===== config.mk =====
export PLATFORM = ihp-sg13g2
export DESIGN_NAME = ha_array_row_accumulator_flat
export DESIGN_NICKNAME = d
export VERILOG_FILES = /design/src/rtl/ha_array_row_accumulator_if.sv /design/src/rtl/ha_array_row_accumulator.sv /design/src/flat_wrapper.sv
export SDC_FILE = /design/constraint.sdc
export NUM_CORES = 1
export LEC_CHECK = 0
export BUFFER_PORTS_ARGS = -buffer_cell sg13g2_buf_2
export CAP_MARGIN = 20
export CELL_PAD_IN_SITES_DETAIL_PLACEMENT = 1
export CELL_PAD_IN_SITES_GLOBAL_PLACEMENT = 2
export CORE_UTILIZATION = 42
export CTS_CLUSTER_SIZE = 6
export DETAILED_ROUTE_END_ITERATION = 10
export PLACE_DENSITY_LB_ADDON = 0.3
export SYNTH_ARGS = -nofsm -noshare
export SYNTH_HDL_FRONTEND = slang
export SYNTH_SLANG_ARGS = --single-unit
export TNS_END_PERCENT = 50

===== constraint.sdc =====
create_clock -name clk -period 4.6 [get_ports clk]
set_clock_uncertainty 0.1 [all_clocks]
set_input_delay 0.23 -clock clk [delete_from_list [all_inputs] [get_ports clk]]
set_output_delay 0.23 -clock clk [all_outputs]
set_load 0.02 [all_outputs]

===== src/rtl/ha_array_row_accumulator_if.sv =====
// Handshake bundle between the approximate half-adder array and the row accumulator.
// The master drives the row groups and consumes the product; the slave is the accumulator.
interface ha_array_row_accumulator_if;
  logic       in_valid;
  logic       in_ready;
  logic [6:0] ha_array_0_b;
  logic [6:0] ha_array_1_b;
  logic [6:0] ha_array_2_b;
  logic [6:0] ha_array_3_b;
  logic [8:0] ha_array_0_t;
  logic [8:0] ha_array_1_t;
  logic [8:0] ha_array_2_t;
  logic [8:0] ha_array_3_t;
  logic       out_valid;
  logic       out_ready;
  logic [15:0] out_product;
  logic       busy;

  modport master (
    output in_valid, ha_array_0_b, ha_array_1_b, ha_array_2_b, ha_array_3_b,
           ha_array_0_t, ha_array_1_t, ha_array_2_t, ha_array_3_t, out_ready,
    input  in_ready, out_valid, out_product, busy
  );

  modport slave (
    input  in_valid, ha_array_0_b, ha_array_1_b, ha_array_2_b, ha_array_3_b,
           ha_array_0_t, ha_array_1_t, ha_array_2_t, ha_array_3_t, out_ready,
    output in_ready, out_valid, out_product, busy
  );
endinterface


===== src/rtl/ha_array_row_accumulator.sv =====
// Serial final-summation stage for the unsigned 8x8 approximate half-adder array.
// Captures four row groups, adds ROWS_PER_CYCLE of them per clock into a 16-bit
// accumulator and presents the product over a valid/ready pair.
// Optional feature macro: APPROX_BIAS_COMP_EN (seed the accumulator with COMP_BIAS).
// Timing: the transfer cycle is followed by 4/ROWS_PER_CYCLE ACC cycles, so out_valid
// rises in the (4/ROWS_PER_CYCLE + 1)-th cycle after the transfer cycle.
module ha_array_row_accumulator #(
  parameter int          ROWS_PER_CYCLE = 1,
  parameter logic [15:0] COMP_BIAS      = 16'd27
) (
  input  logic clk,
  input  logic rst_n,
  ha_array_row_accumulator_if.slave bus
);

  if (!(ROWS_PER_CYCLE == 1 || ROWS_PER_CYCLE == 2 || ROWS_PER_CYCLE == 4)) begin : g_bad_rpc
    $error("ROWS_PER_CYCLE must be 1, 2 or 4");
  end

`ifdef APPROX_BIAS_COMP_EN
  localparam logic [15:0] ACC_INIT = COMP_BIAS;
`else
  // Bias disabled: seed is a constant zero, COMP_BIAS folds away.
  localparam logic [15:0] ACC_INIT = COMP_BIAS & 16'h0000;
`endif

  localparam logic [1:0] IDX_STEP = 2'(ROWS_PER_CYCLE);
  localparam logic [1:0] IDX_LAST = 2'(4 - ROWS_PER_CYCLE);

  typedef enum logic [1:0] {S_IDLE = 2'd0, S_ACC = 2'd1, S_DONE = 2'd2} state_e;

  state_e          state_q, state_d;
  logic [3:0][6:0] b_q;
  logic [3:0][8:0] t_q;
  logic [3:0][6:0] b_in;
  logic [3:0][8:0] t_in;
  logic [15:0]     acc_q, acc_d;
  logic [15:0]     out_product_q;
  logic [1:0]      idx_q;
  logic [3:0][15:0] rows;
  logic            in_ready_c, out_valid_c, busy_c;
  logic            xfer, last_step;

  assign b_in = {bus.ha_array_3_b, bus.ha_array_2_b, bus.ha_array_1_b, bus.ha_array_0_b};
  assign t_in = {bus.ha_array_3_t, bus.ha_array_2_t, bus.ha_array_1_t, bus.ha_array_0_t};

  assign xfer      = bus.in_valid & in_ready_c;
  assign last_step = (idx_q == IDX_LAST);

  // State register.
  always_ff @(posedge clk or negedge rst_n) begin
    if (!rst_n) state_q <= S_IDLE;
    else        state_q <= state_d;
  end

  // Next-state: DONE hands straight to ACC when a new bundle is waiting.
  always_comb begin
    state_d = state_q;
    case (state_q)
      S_IDLE: if (bus.in_valid) state_d = S_ACC;
      S_ACC:  if (last_step)    state_d = S_DONE;
      S_DONE: if (bus.out_ready) state_d = bus.in_valid ? S_ACC : S_IDLE;
      default: state_d = S_IDLE;
    endcase
  end

  // Handshake outputs; out_ready reaches in_ready combinationally in DONE.
  always_comb begin
    in_ready_c  = 1'b0;
    out_valid_c = 1'b0;
    busy_c      = 1'b0;
    case (state_q)
      S_IDLE: in_ready_c = 1'b1;
      S_ACC:  busy_c     = 1'b1;
      S_DONE: begin
        out_valid_c = 1'b1;
        in_ready_c  = bus.out_ready;
      end
      default: ;
    endcase
  end

  // Weighted row values from the captured bundle: (t + 4b) << 2g.
  always_comb begin
    rows = '0;
    for (int g = 0; g < 4; g++)
      rows[g] = ({7'b0, t_q[g]} + {7'b0, b_q[g], 2'b00}) << (2 * g);
  end

  // Add this cycle's row groups, starting at idx.
  always_comb begin
    acc_d = acc_q;
    for (int j = 0; j < ROWS_PER_CYCLE; j++)
      acc_d = acc_d + rows[idx_q + 2'(j)];
  end

  // Datapath: capture on transfer, accumulate in ACC, publish on the final step.
  always_ff @(posedge clk or negedge rst_n) begin
    if (!rst_n) begin
      b_q           <= '0;
      t_q           <= '0;
      acc_q         <= '0;
      idx_q         <= '0;
      out_product_q <= '0;
    end else if (xfer) begin
      b_q   <= b_in;
      t_q   <= t_in;
      acc_q <= ACC_INIT;
      idx_q <= '0;
    end else if (state_q == S_ACC) begin
      acc_q <= acc_d;
      idx_q <= idx_q + IDX_STEP;
      if (last_step) out_product_q <= acc_d;
    end
  end

  assign bus.in_ready    = in_ready_c;
  assign bus.out_valid   = out_valid_c;
  assign bus.busy        = busy_c;
  assign bus.out_product = out_product_q;

endmodule

===== src/flat_wrapper.sv =====
// flat-port wrapper written by rule: the top's interface ports become plain ports
module ha_array_row_accumulator_flat 
#(
  parameter int          ROWS_PER_CYCLE = 1,
  parameter logic [15:0] COMP_BIAS      = 16'd27
)
  (clk, rst_n, bus_in_valid, bus_ha_array_0_b, bus_ha_array_1_b, bus_ha_array_2_b, bus_ha_array_3_b, bus_ha_array_0_t, bus_ha_array_1_t, bus_ha_array_2_t, bus_ha_array_3_t, bus_out_ready, bus_in_ready, bus_out_valid, bus_out_product, bus_busy);
  ha_array_row_accumulator_if bus_i ();
  input  logic clk;
  input  logic rst_n;
  input wire logic [$bits(bus_i.in_valid)-1:0] bus_in_valid;
  input wire logic [$bits(bus_i.ha_array_0_b)-1:0] bus_ha_array_0_b;
  input wire logic [$bits(bus_i.ha_array_1_b)-1:0] bus_ha_array_1_b;
  input wire logic [$bits(bus_i.ha_array_2_b)-1:0] bus_ha_array_2_b;
  input wire logic [$bits(bus_i.ha_array_3_b)-1:0] bus_ha_array_3_b;
  input wire logic [$bits(bus_i.ha_array_0_t)-1:0] bus_ha_array_0_t;
  input wire logic [$bits(bus_i.ha_array_1_t)-1:0] bus_ha_array_1_t;
  input wire logic [$bits(bus_i.ha_array_2_t)-1:0] bus_ha_array_2_t;
  input wire logic [$bits(bus_i.ha_array_3_t)-1:0] bus_ha_array_3_t;
  input wire logic [$bits(bus_i.out_ready)-1:0] bus_out_ready;
  output wire logic [$bits(bus_i.in_ready)-1:0] bus_in_ready;
  output wire logic [$bits(bus_i.out_valid)-1:0] bus_out_valid;
  output wire logic [$bits(bus_i.out_product)-1:0] bus_out_product;
  output wire logic [$bits(bus_i.busy)-1:0] bus_busy;
  assign bus_i.in_valid = bus_in_valid;
  assign bus_i.ha_array_0_b = bus_ha_array_0_b;
  assign bus_i.ha_array_1_b = bus_ha_array_1_b;
  assign bus_i.ha_array_2_b = bus_ha_array_2_b;
  assign bus_i.ha_array_3_b = bus_ha_array_3_b;
  assign bus_i.ha_array_0_t = bus_ha_array_0_t;
  assign bus_i.ha_array_1_t = bus_ha_array_1_t;
  assign bus_i.ha_array_2_t = bus_ha_array_2_t;
  assign bus_i.ha_array_3_t = bus_ha_array_3_t;
  assign bus_i.out_ready = bus_out_ready;
  assign bus_in_ready = bus_i.in_ready;
  assign bus_out_valid = bus_i.out_valid;
  assign bus_out_product = bus_i.out_product;
  assign bus_busy = bus_i.busy;
  ha_array_row_accumulator #(.ROWS_PER_CYCLE(ROWS_PER_CYCLE), .COMP_BIAS(COMP_BIAS)) u_core (.clk(clk), .rst_n(rst_n), .bus(bus_i));
endmodule

== Word level (Yosys, flattened, before mapping) ==
Index checks and enable logic that the tools add are counted.
Storage, ports and cells
  register bits after elaboration: 100
  word-level logic and storage cells: 45
  input port bits: 68
Operators by class
  $add $sub $neg: 6
  bitwise logic cells: 2
  mux-type cells: 14
  reduce and logical (&&, ||, !) cells: 4
  equal/unequal tests: 6
  $lt $le $gt $ge: 1
Operators by type and width (count)
  $mux W16: 3
  $add A9 B9 Y10: 4
  $bmux W16 S2: 1
  $add A16 B16 Y16: 1
  $mux W2: 5
  $pmux W2 S3: 1
  $reduce_and A3 Y1: 2
  $eq A2 B2 Y1 const B: 2
  $ne A2 B2 Y1 const B: 2
  $lt A2 B3 Y1 const B: 1
  $mux W1: 3
  $add A2 B1 Y2 const B: 1
  $eq A2 B1 Y1 const B: 1
  $logic_not A2 Y1: 1
  $ne A2 B1 Y1 const B: 1
  $pmux W1 S2: 1
  $reduce_bool A2 Y1: 1
  $and A1 B1 Y1: 1
  $not A1 Y1: 1

== Depth between registers and ports, before layout ==
Gate-level depths: netlist (run 1).
  word-level depth: 6
  depth in mapped cells: 16
  gate-level depth less buffers: 13

== Worst setup path before layout (run 1) ==
Ideal clock, no wire load.
  path kind: reg2reg
  start point: register u_core.t_q[2] in the netlist's numbering
  end point: register u_core.out_product_q[14] (netlist: u_core.bus.out_product[14])
  cell stages (with the launch flop): 16
  arrival time: 2189 ps
  path buffers: 2
  path slack: 2187 ps
  required time: 4376 ps
  library setup time: 124 ps
  path through: dfrbpq_1 > nand3_1 > a221oi_1 > o21ai_1 > buf_4 > mux2_1 > a221oi_1 > buf_2 > o21ai_1 > o21ai_1 > or4_2 > nand4_1 > a221oi_1 > nor2_2 > mux2_1 > or4_1
On the way
  word-level cells in the longest chain between the ends: 4
Ends and longest elaborated chain
  start: declaration: RTL line ha_array_row_accumulator.sv:34  | logic [3:0][8:0] t_q;
  start signal: assignment: RTL line ha_array_row_accumulator.sv:107  | t_q <= t_in;
  $add A9 B9 Y10: RTL line ha_array_row_accumulator.sv:87  | rows[g] = ({7'b0, t_q[g]} + {7'b0, b_q[g], 2'b00}) << (2 * g);
  $bmux W16 S2: RTL line ha_array_row_accumulator.sv:94  | acc_d = acc_d + rows[idx_q + 2'(j)];
  $mux W16 (implied by the code): RTL line ha_array_row_accumulator.sv:94
  $add A16 B16 Y16: RTL line ha_array_row_accumulator.sv:94
  end signal: assignment: RTL line ha_array_row_accumulator.sv:104  | out_product_q <= '0;
  end signal: assignment: RTL line ha_array_row_accumulator.sv:113  | if (last_step) out_product_q <= acc_d;
  end: declaration: RTL line ha_array_row_accumulator.sv:38  | logic [15:0] out_product_q;
Every way passes these cells. The select of a mux whose other input is x is not followed.
A chain may end at the register's enable or synchronous reset.

== Worst setup path in the final report (run 1) ==
  start point: register u_core.t_q[2] in the netlist's numbering
  end point: register u_core.acc_q[15]
On the way
  word-level cells in the longest chain between the ends: 6
Ends and longest elaborated chain
  $add A9 B9 Y10: RTL line ha_array_row_accumulator.sv:87
  $bmux W16 S2: RTL line ha_array_row_accumulator.sv:94
  $mux W16 (implied by the code): RTL line ha_array_row_accumulator.sv:94
  $add A16 B16 Y16: RTL line ha_array_row_accumulator.sv:94
  $mux W16: RTL line ha_array_row_accumulator.sv:110  | end else if (state_q == S_ACC) begin
  $mux W16: RTL line ha_array_row_accumulator.sv:105  | end else if (xfer) begin
  end signal: assignment: RTL line ha_array_row_accumulator.sv:102  | acc_q <= '0;
  end signal: assignment: RTL line ha_array_row_accumulator.sv:108  | acc_q <= ACC_INIT;
  end signal: assignment: RTL line ha_array_row_accumulator.sv:111  | acc_q <= acc_d;
  end: declaration: RTL line ha_array_row_accumulator.sv:37  | logic [15:0] acc_q, acc_d;
Every way passes these cells. The select of a mux whose other input is x is not followed.

==> results of run 1 <==
==> synthesized netlist by cell type, drive strengths merged (16+ instances only) <==
cell,count,area (µm²)
a21oi,38,345
nand3,23,209
a221oi,16,232
xor2,17,247
nand2,74,537
mux2,68,1240
inv,22,120
dfrbpq,100,4900
o21ai,75,680
and2,21,191
xnor2,39,566
a21o,18,229
nor2,49,359
nor3,20,189
buf,40,357
==> cells by family (layout without fill, tap and decap cells) <==
family	Yosys count	count (layout)
multiplexers	68	68
AND/OR/NAND/NOR	252	252
flip-flops	100	100
buffers and inverters	62	221
XOR/XNOR	56	56
AO/OA/AOI/OAI	159	159
==> layout make-up <==
| cell class | count | area (µm²) |
|---|---|---|
| fillers | 1723 | 12500 |
| multi-input cells | 535 | 5870 |
| flip-flops and latches | 100 | 4900 |
| repair buffers | 170 | 1720 |
| clock buffers | 17 | 749 |
| inverters | 22 | 120 |
| clock inverters | 12 | 65.3 |
==> flip-flops by register name, summed over array words and instances, names as in the netlist <==
register	flops
u_core.acc_q	16
u_core.idx_q	2
u_core.bus.out_product	16
u_core.b_q	28
u_core.t_q	36
u_core.state_q	2
==> critical path, delay by kind of cell (launching register included) <==
kind | cells | cell delay, ns
compound gates | 7 | 1.67
simple gates | 5 | 0.66
flops | 1 | 0.23
mux | 1 | 0.18
buf+inv | 1 | 0.16
==> worst max path at each step <==
stage / startpoint / slack, ns / cells past startpoint / endpoint
final: u_core.t_q[2] / 1.48 / 14 / u_core.acc_q[15]
after detailed placement: u_core.t_q[2] / 1.47 / 14 / u_core.acc_q[15]
after global routing: u_core.t_q[2] / 1.15 / 13 / u_core.acc_q[11]
after global placement: u_core.t_q[2] / 1.70 / 14 / u_core.bus.out_product[15]
after floorplan: u_core.t_q[2] / 2.19 / 15 / u_core.bus.out_product[14]
after CTS: u_core.t_q[2] / 1.47 / 14 / u_core.acc_q[15]
==> metal layers <==
| metal | vias to the layer above | global-route usage, % |
|---|---|---|
| Metal5 | - | 0 |
| Metal4 | 4 | 0.0449 |
| Metal3 | 93 | 12.6 |
| Metal2 | 2496 | 20.8 |
| Metal1 | 2834 | - |
==> stage by stage <==
stage	setup WS, ns	cells	hold WS [ns]	instance area [µm²]
floorplan	2.19	697	0.178	11200
global placement	1.70	791	0.171	12000
detailed placement	1.47	791	0.175	12000
CTS	1.47	841	0.000716	13200
global route	1.15	856	0.00102	13400
finish	1.48	856	0.0257	13400
==> results.md, run 1 <==
- DR WL Metal4: about 490 µm
- GPL Wtd Cong: 0.508
- H-tree depth: 4
- Final hold violation count: 0
- Hold EP: u_core.b_q[22]
- Required time of the critical path: approximately 4.7 ns
- Largest family of logic cells by synthesized area: simple AND/OR/NAND/NOR gates
- Worst Reg2Reg Path Length in Cells: 14
- Post-Route Utilization: approximately half
- Share of cells above drive strength 1: 12.7%
- Total gr overflow: 0
- CTS Buf Count: 17
- Max-fanout violation count: 1
- Wire length on Metal2: ~14000 µm
- Final Cycle Share: 67.8%
- Max Cap Violations: 0
- 1st-pass router iterations: 4
- Hold-fix buffers, CTS: 21
- Register area share after synthesis: 43.6%
- Hpwl dp: around 19000 µm
- Post-layout nets: 914
- Clock Latency Late Sink: 0.32 ns
- Largest net degree at the start of global routing: 17
- GRT Total Usage: 8.13%
- Initial Util: between 40% and 50%
- Worst Path Arrival: between 3 and 4 ns
- CP startpoint kind: register
- # Post-CTS Setup Buffers: 0
- Crit path top cell by count: a221oi_1
- Vias in the first global route: 5710
- Die Y: ~200 µm
- Max Slew Vio Count: 0
- Final ANT Viol Nets: 0
- Crit Path Max Fanout: 8
- Tapcell Cnt: 0
- Hold Startpoint: bus_ha_array_3_b[1]
- Worst Hold Depth: 2
- Initial antenna violation count: 0
- Core ar.: 25900 µm²
- Bufs on Longest Clock Path: 2
- TritonCTS clock tree: done
- Full die area: about 40000 µm²
- Wirelength per Cell: roughly 28 µm
- Sink Count: 100
- Root Driver: buf_8
- Mapped Area: between 10000 and 15000 µm²
- PortBufs: between 80 and 90
- CP cell instances: nand3_1 > a221oi_1 > o21ai_1 > mux2_1 > a221oi_1 > o21ai_1 > o21ai_1 > or4_2 > nand4_1 > a221oi_1 > nor2_2 > buf_1 > a221oi_1 > nand3_1
- Endpoint class of the critical path: register
- Complex-gate fraction of the synthesized area: 14.4%
- Status: finished with violations
- Via/cell ratio: roughly 6.3
- DRC viols: 0
- Simple-gate area share of the yosys netlist: 19.6%
- Antenna Cells: 0
- Row count: 42
- Max Clock Freq: between 300 and 400 MHz
- Synth Register Bits: 100
- Setup TNS: 0 ns
- Die X: around 200 µm
- Mapped Cells: 697
- R2r startpoint: u_core.t_q[2]
- Period minus WS final: a little over 3 ns
- XOR/XNOR share of the synthesized area: under 10%
- Synth unique cells: 34
- WL final: roughly 24000 µm
- Uppermost routed layer: Metal5
- Avg Cell Area, Syn: 16.1 µm²
- Worst Max-Slew Pin Slew: approximately 0.44 ns
- Synth Flop Type: dfrbpq_1
- CP max stage delay: between 0.3 and 0.4 ns
- First-pass GRT wire length: 37300 µm
- Clk slew on worst S/H paths: roughly 0.03 ns
- Vias: roughly 5400
- Min-Delay Path Class: in2reg
- # resized after CTS: 0
- Top-level I/O count: 87
- Commonest non-fill, non-tap cells in the layout: 100 x dfrbpq_1, 86 x buf_2, 75 x o21ai_1
- Syn nets: between 700 and 800
- Unrepaired setup endpoints after global routing: false
- Drt first-iter violations: roughly 330
- Area growth syn-to-layout: 19.3%
- Leading cell type in the layout, fill and taps excluded: dfrbpq_1
- CP max stage cell: a221oi_1
- Relative slew slack: 82.5%
- Worst r2r dst: u_core.acc_q[15]
- Mux cell area share after synthesis: between 10 and 15%
- WL Metal3: ~10000 µm
- Failing checks: fanout limit
- Reg-to-reg slack, setup: 1.48 ns
- Path type of the worst setup path: reg2reg
- # setup viols final: 0
- Synthesis warning total: 1
Power of run 1 is not shown: default switching activity piles up to over one toggle a cycle in this logic, so the estimate is an artifact.
==> inputs of run 2 (changes only) <==
Settings changed: CORE_UTILIZATION 42 to 35.
Clock period 4.6 ns to 2.8 ns, I/O delays scaled along.
==> run 2 against run 1 <==
Compared with the run above:
- the flow still finishes with violations (fanout limit)
- die area rose by 16%
- clock-buffer cell count did not move
- setup slack got worse by 1.3 ns
- hold slack worse by 0.0077 ns
- global-route usage shrank 0.80 points
- largest cell class unchanged
==> results.md, run 2 (synthesis gave the netlist of run 1 again) <==
- Wirelength per Cell: 27.0 µm (was 28.2 µm)
- Clock Latency Late Sink: 0.30 ns (was 0.32 ns)
- First-pass GRT wire length: 39200 µm (was 37300 µm)
- H-tree depth: 4 (unchanged)
- Crit path top cell by count: o21ai_1 (was a221oi_1)
- Metal2 usage: 18.8% (was 20.8%)
- Hold EP: u_core.state_q[0] (was u_core.b_q[22])
- TritonCTS clock tree: done (unchanged)
- Root Driver: buf_8 (unchanged)
- Max-fanout violation count: 1 (unchanged)
- Fin worst setup slack: 0.208 ns (was 1.48 ns)
- Max reg flops: 36 (unchanged)
- CP max stage cell: dfrbpq_1 (was a221oi_1)
- Final hold violation count: 0 (unchanged)
- CP cell instances: nand3_1 > a221oi_1 > o21ai_1 > buf_2 > and3_1 > nor3_2 > buf_1 > nor2_1 > o21ai_1 > nand4_1 > o21ai_1 > o21ai_1 > nor4_1 > buf_2 > a21o_1 > a21o_1 (was nand3_1 > a221oi_1 > o21ai_1 > mux2_1 > a221oi_1 > o21ai_1 > o21ai_1 > or4_2 > nand4_1 > a221oi_1 > nor2_2 > buf_1 > a221oi_1 > nand3_1)
- DRC viols: 0 (unchanged)
- Worst Hold Depth: 3 (was 2)
- Worst r2r dst: u_core.acc_q[11] (was u_core.acc_q[15])
- Drt first-iter violations: 222 (was 325)
- Core ar.: 31700 µm² (was 25900 µm²)
- Post-layout nets: 975 (was 914)
- Top Usage Layer GRT: Metal2 (unchanged)
- CP startpoint kind: register (unchanged)
- Final ANT Viol Nets: 0 (unchanged)
- WL final: 24800 µm (was 24100 µm)
- Sink Count: 100 (unchanged)
- GRT Total Usage: 7.34% (was 8.13%)
- Commonest non-fill, non-tap cells in the layout: 97 x dfrbpq_1, 93 x buf_2, 75 x o21ai_1 (was 100 x dfrbpq_1, 86 x buf_2, 75 x o21ai_1)
- Final Cycle Share: 92.6% (was 67.8%)
- Worst Max-Slew Pin Slew: 0.372 ns (was 0.439 ns)
- Reg-to-reg slack, setup: 0.21 ns (was 1.48 ns)
- Share of cells above drive strength 1: 14.0% (was 12.7%)
- Full die area: 45900 µm² (was 39500 µm²)
- Worst hold slack: 0.0180 ns (was 0.0257 ns)
- Initial antenna violation count: 0 (unchanged)
- Biggest regs: u_core.t_q: 36 flops, u_core.b_q: 28 flops (unchanged)
- Bufs on Longest Clock Path: 2 (unchanged)
- Area growth syn-to-layout: 26.3% (was 19.3%)
- Die Y: 214 µm (was 199 µm)
- R2r startpoint: u_core.t_q[3] (was u_core.t_q[2])
- Clk slew on worst S/H paths: 0.03 ns (about the same)
- # setup viols final: 0 (unchanged)
- Vias in the first global route: 5974 (was 5710)
- Max Clock Freq: 386 MHz (was 321 MHz)
- Endpoint class of the critical path: register (unchanged)
- Tapcell Cnt: 0 (unchanged)
- Worst Reg2Reg Path Length in Cells: 16 (was 14)
- Max Slew Vio Count: 0 (unchanged)
- Required time of the critical path: 2.88 ns (was 4.69 ns)
- Via/cell ratio: 6.06 (was 6.34)
- Max Cap Violations: 0 (unchanged)
- Path type of the worst setup path: reg2reg (unchanged)
- Antenna Cells: 0 (unchanged)
- Leading cell type in the layout, fill and taps excluded: dfrbpq_1 (unchanged)
- Initial Util: 35.5% (was 43.4%)
- Min-Delay Path Class: in2reg (unchanged)
- 1st-pass router iterations: 4 (unchanged)
- Top Family by Delay on Critical Path: compound AO/OA/AOI/OAI gates (unchanged)
- Crit Path Max Fanout: 5 (was 8)
- Vias: 5561 (was 5427)
- Largest net degree at the start of global routing: 17 (unchanged)
- Hpwl dp: 19400 µm (was 18500 µm)
- PortBufs: 86 (unchanged)
- Period minus WS final: 2.59 ns (was 3.12 ns)
- GRT Metal3 Usage: 11.2% (was 12.6%)
- Die X: 214 µm (was 199 µm)
- Metal4 Track Usage GR: 0.125% (was 0.0449%)
- Largest reg by FF count: u_core.t_q (unchanged)
- Relative slew slack: 85.2% (was 82.5%)
- GPL Wtd Cong: 0.493 (was 0.508)
- Top-level I/O count: 87 (unchanged)
- Worst Path Arrival: 2.68 ns (was 3.21 ns)
- Hold Startpoint: bus_in_valid (was bus_ha_array_3_b[1])
- Row count: 47 (was 42)
- Status: finished with violations (unchanged)
- CP max stage delay: 0.22 ns (was 0.38 ns)
- Failing checks: fanout limit (unchanged)
- CTS Buf Count: 17 (unchanged)
- Total gr overflow: 0 (unchanged)
- Setup slack at placement: 0.0408 ns (was 1.47 ns)
- Crit path buf inv count: 3 (was 1)
-- run 2: cell count changes in the layout (fill, tap and decap cells not counted), moves of 2 or more --
cell	delta
buf_4	+2
nor4_1	-2
nor3_2	+2
dfrbpq_2	+3
buf_1	+23
dfrbpq_1	-3
nor3_1	-2
dlygate4sd3_1	+29
buf_2	+7
nor4_2	+2
-- run 2: repair_timing --
item,4_1_cts,5_1_grt
endpoints found under the hold margin,65,0
endpoints found under the setup margin,0,12
hold buffers,65,0
gates resized for setup,0,15
setup buffers,0,19
-- run 2: area by class of cell --
cell class	count	area, µm²
clock buffers	17	749
clock inverters	12	65.3
fillers	2165	17500
inverters	22	120
multi-input cells	535	5920
flip-flops and latches	100	4900
repair buffers	231	2450
-- run 2: how the worst max path moves through the flow --
stage / endpoint / depth (start not counted) / start
final: u_core.acc_q[11] / 16 / u_core.t_q[3]
after global routing: u_core.bus.out_product[15] / 15 / u_core.t_q[3]
after CTS: u_core.bus.out_product[15] / 15 / u_core.t_q[2]
after detailed placement: u_core.bus.out_product[15] / 15 / u_core.t_q[2]
after global placement: u_core.bus.out_product[15] / 15 / u_core.t_q[2]
after floorplan: u_core.bus.out_product[14] / 15 / u_core.t_q[2]
-- run 2: metal layers --
metal / wire, µm / part of all wire (%)
Metal5: 0 / 0
Metal4: 343 / 1.4
Metal3: 10200 / 41
Metal2: 14200 / 57
-- run 2: worst reg2reg max path: stages (launching register included) --
cell and delay [ns]:
dfrbpq_1 0.22, nand3_1 0.13, a221oi_1 0.19, o21ai_1 0.17
buf_2 0.14, and3_1 0.11, nor3_2 0.15, buf_1 0.12
nor2_1 0.06, o21ai_1 0.10, nand4_1 0.22, o21ai_1 0.21
o21ai_1 0.10, nor4_1 0.12, buf_2 0.12, a21o_1 0.11
a21o_1 0.11
-- run 2: through the flow --
stage / util [%] / std cells / area, µm² / setup TNS (ns)
5_1_grt: 44.8 / 917 / 14200 / -0.0807
6_report: 44.8 / 917 / 14200 / 0
3_5_place_dp: 38.2 / 804 / 12100 / 0
3_3_place_gp: 38.2 / 804 / 12100 / 0
4_1_cts: 44.1 / 898 / 14000 / 0
2_1_floorplan: - / 697 / 11200 / 0
Power of run 2 is left out for the same reason.
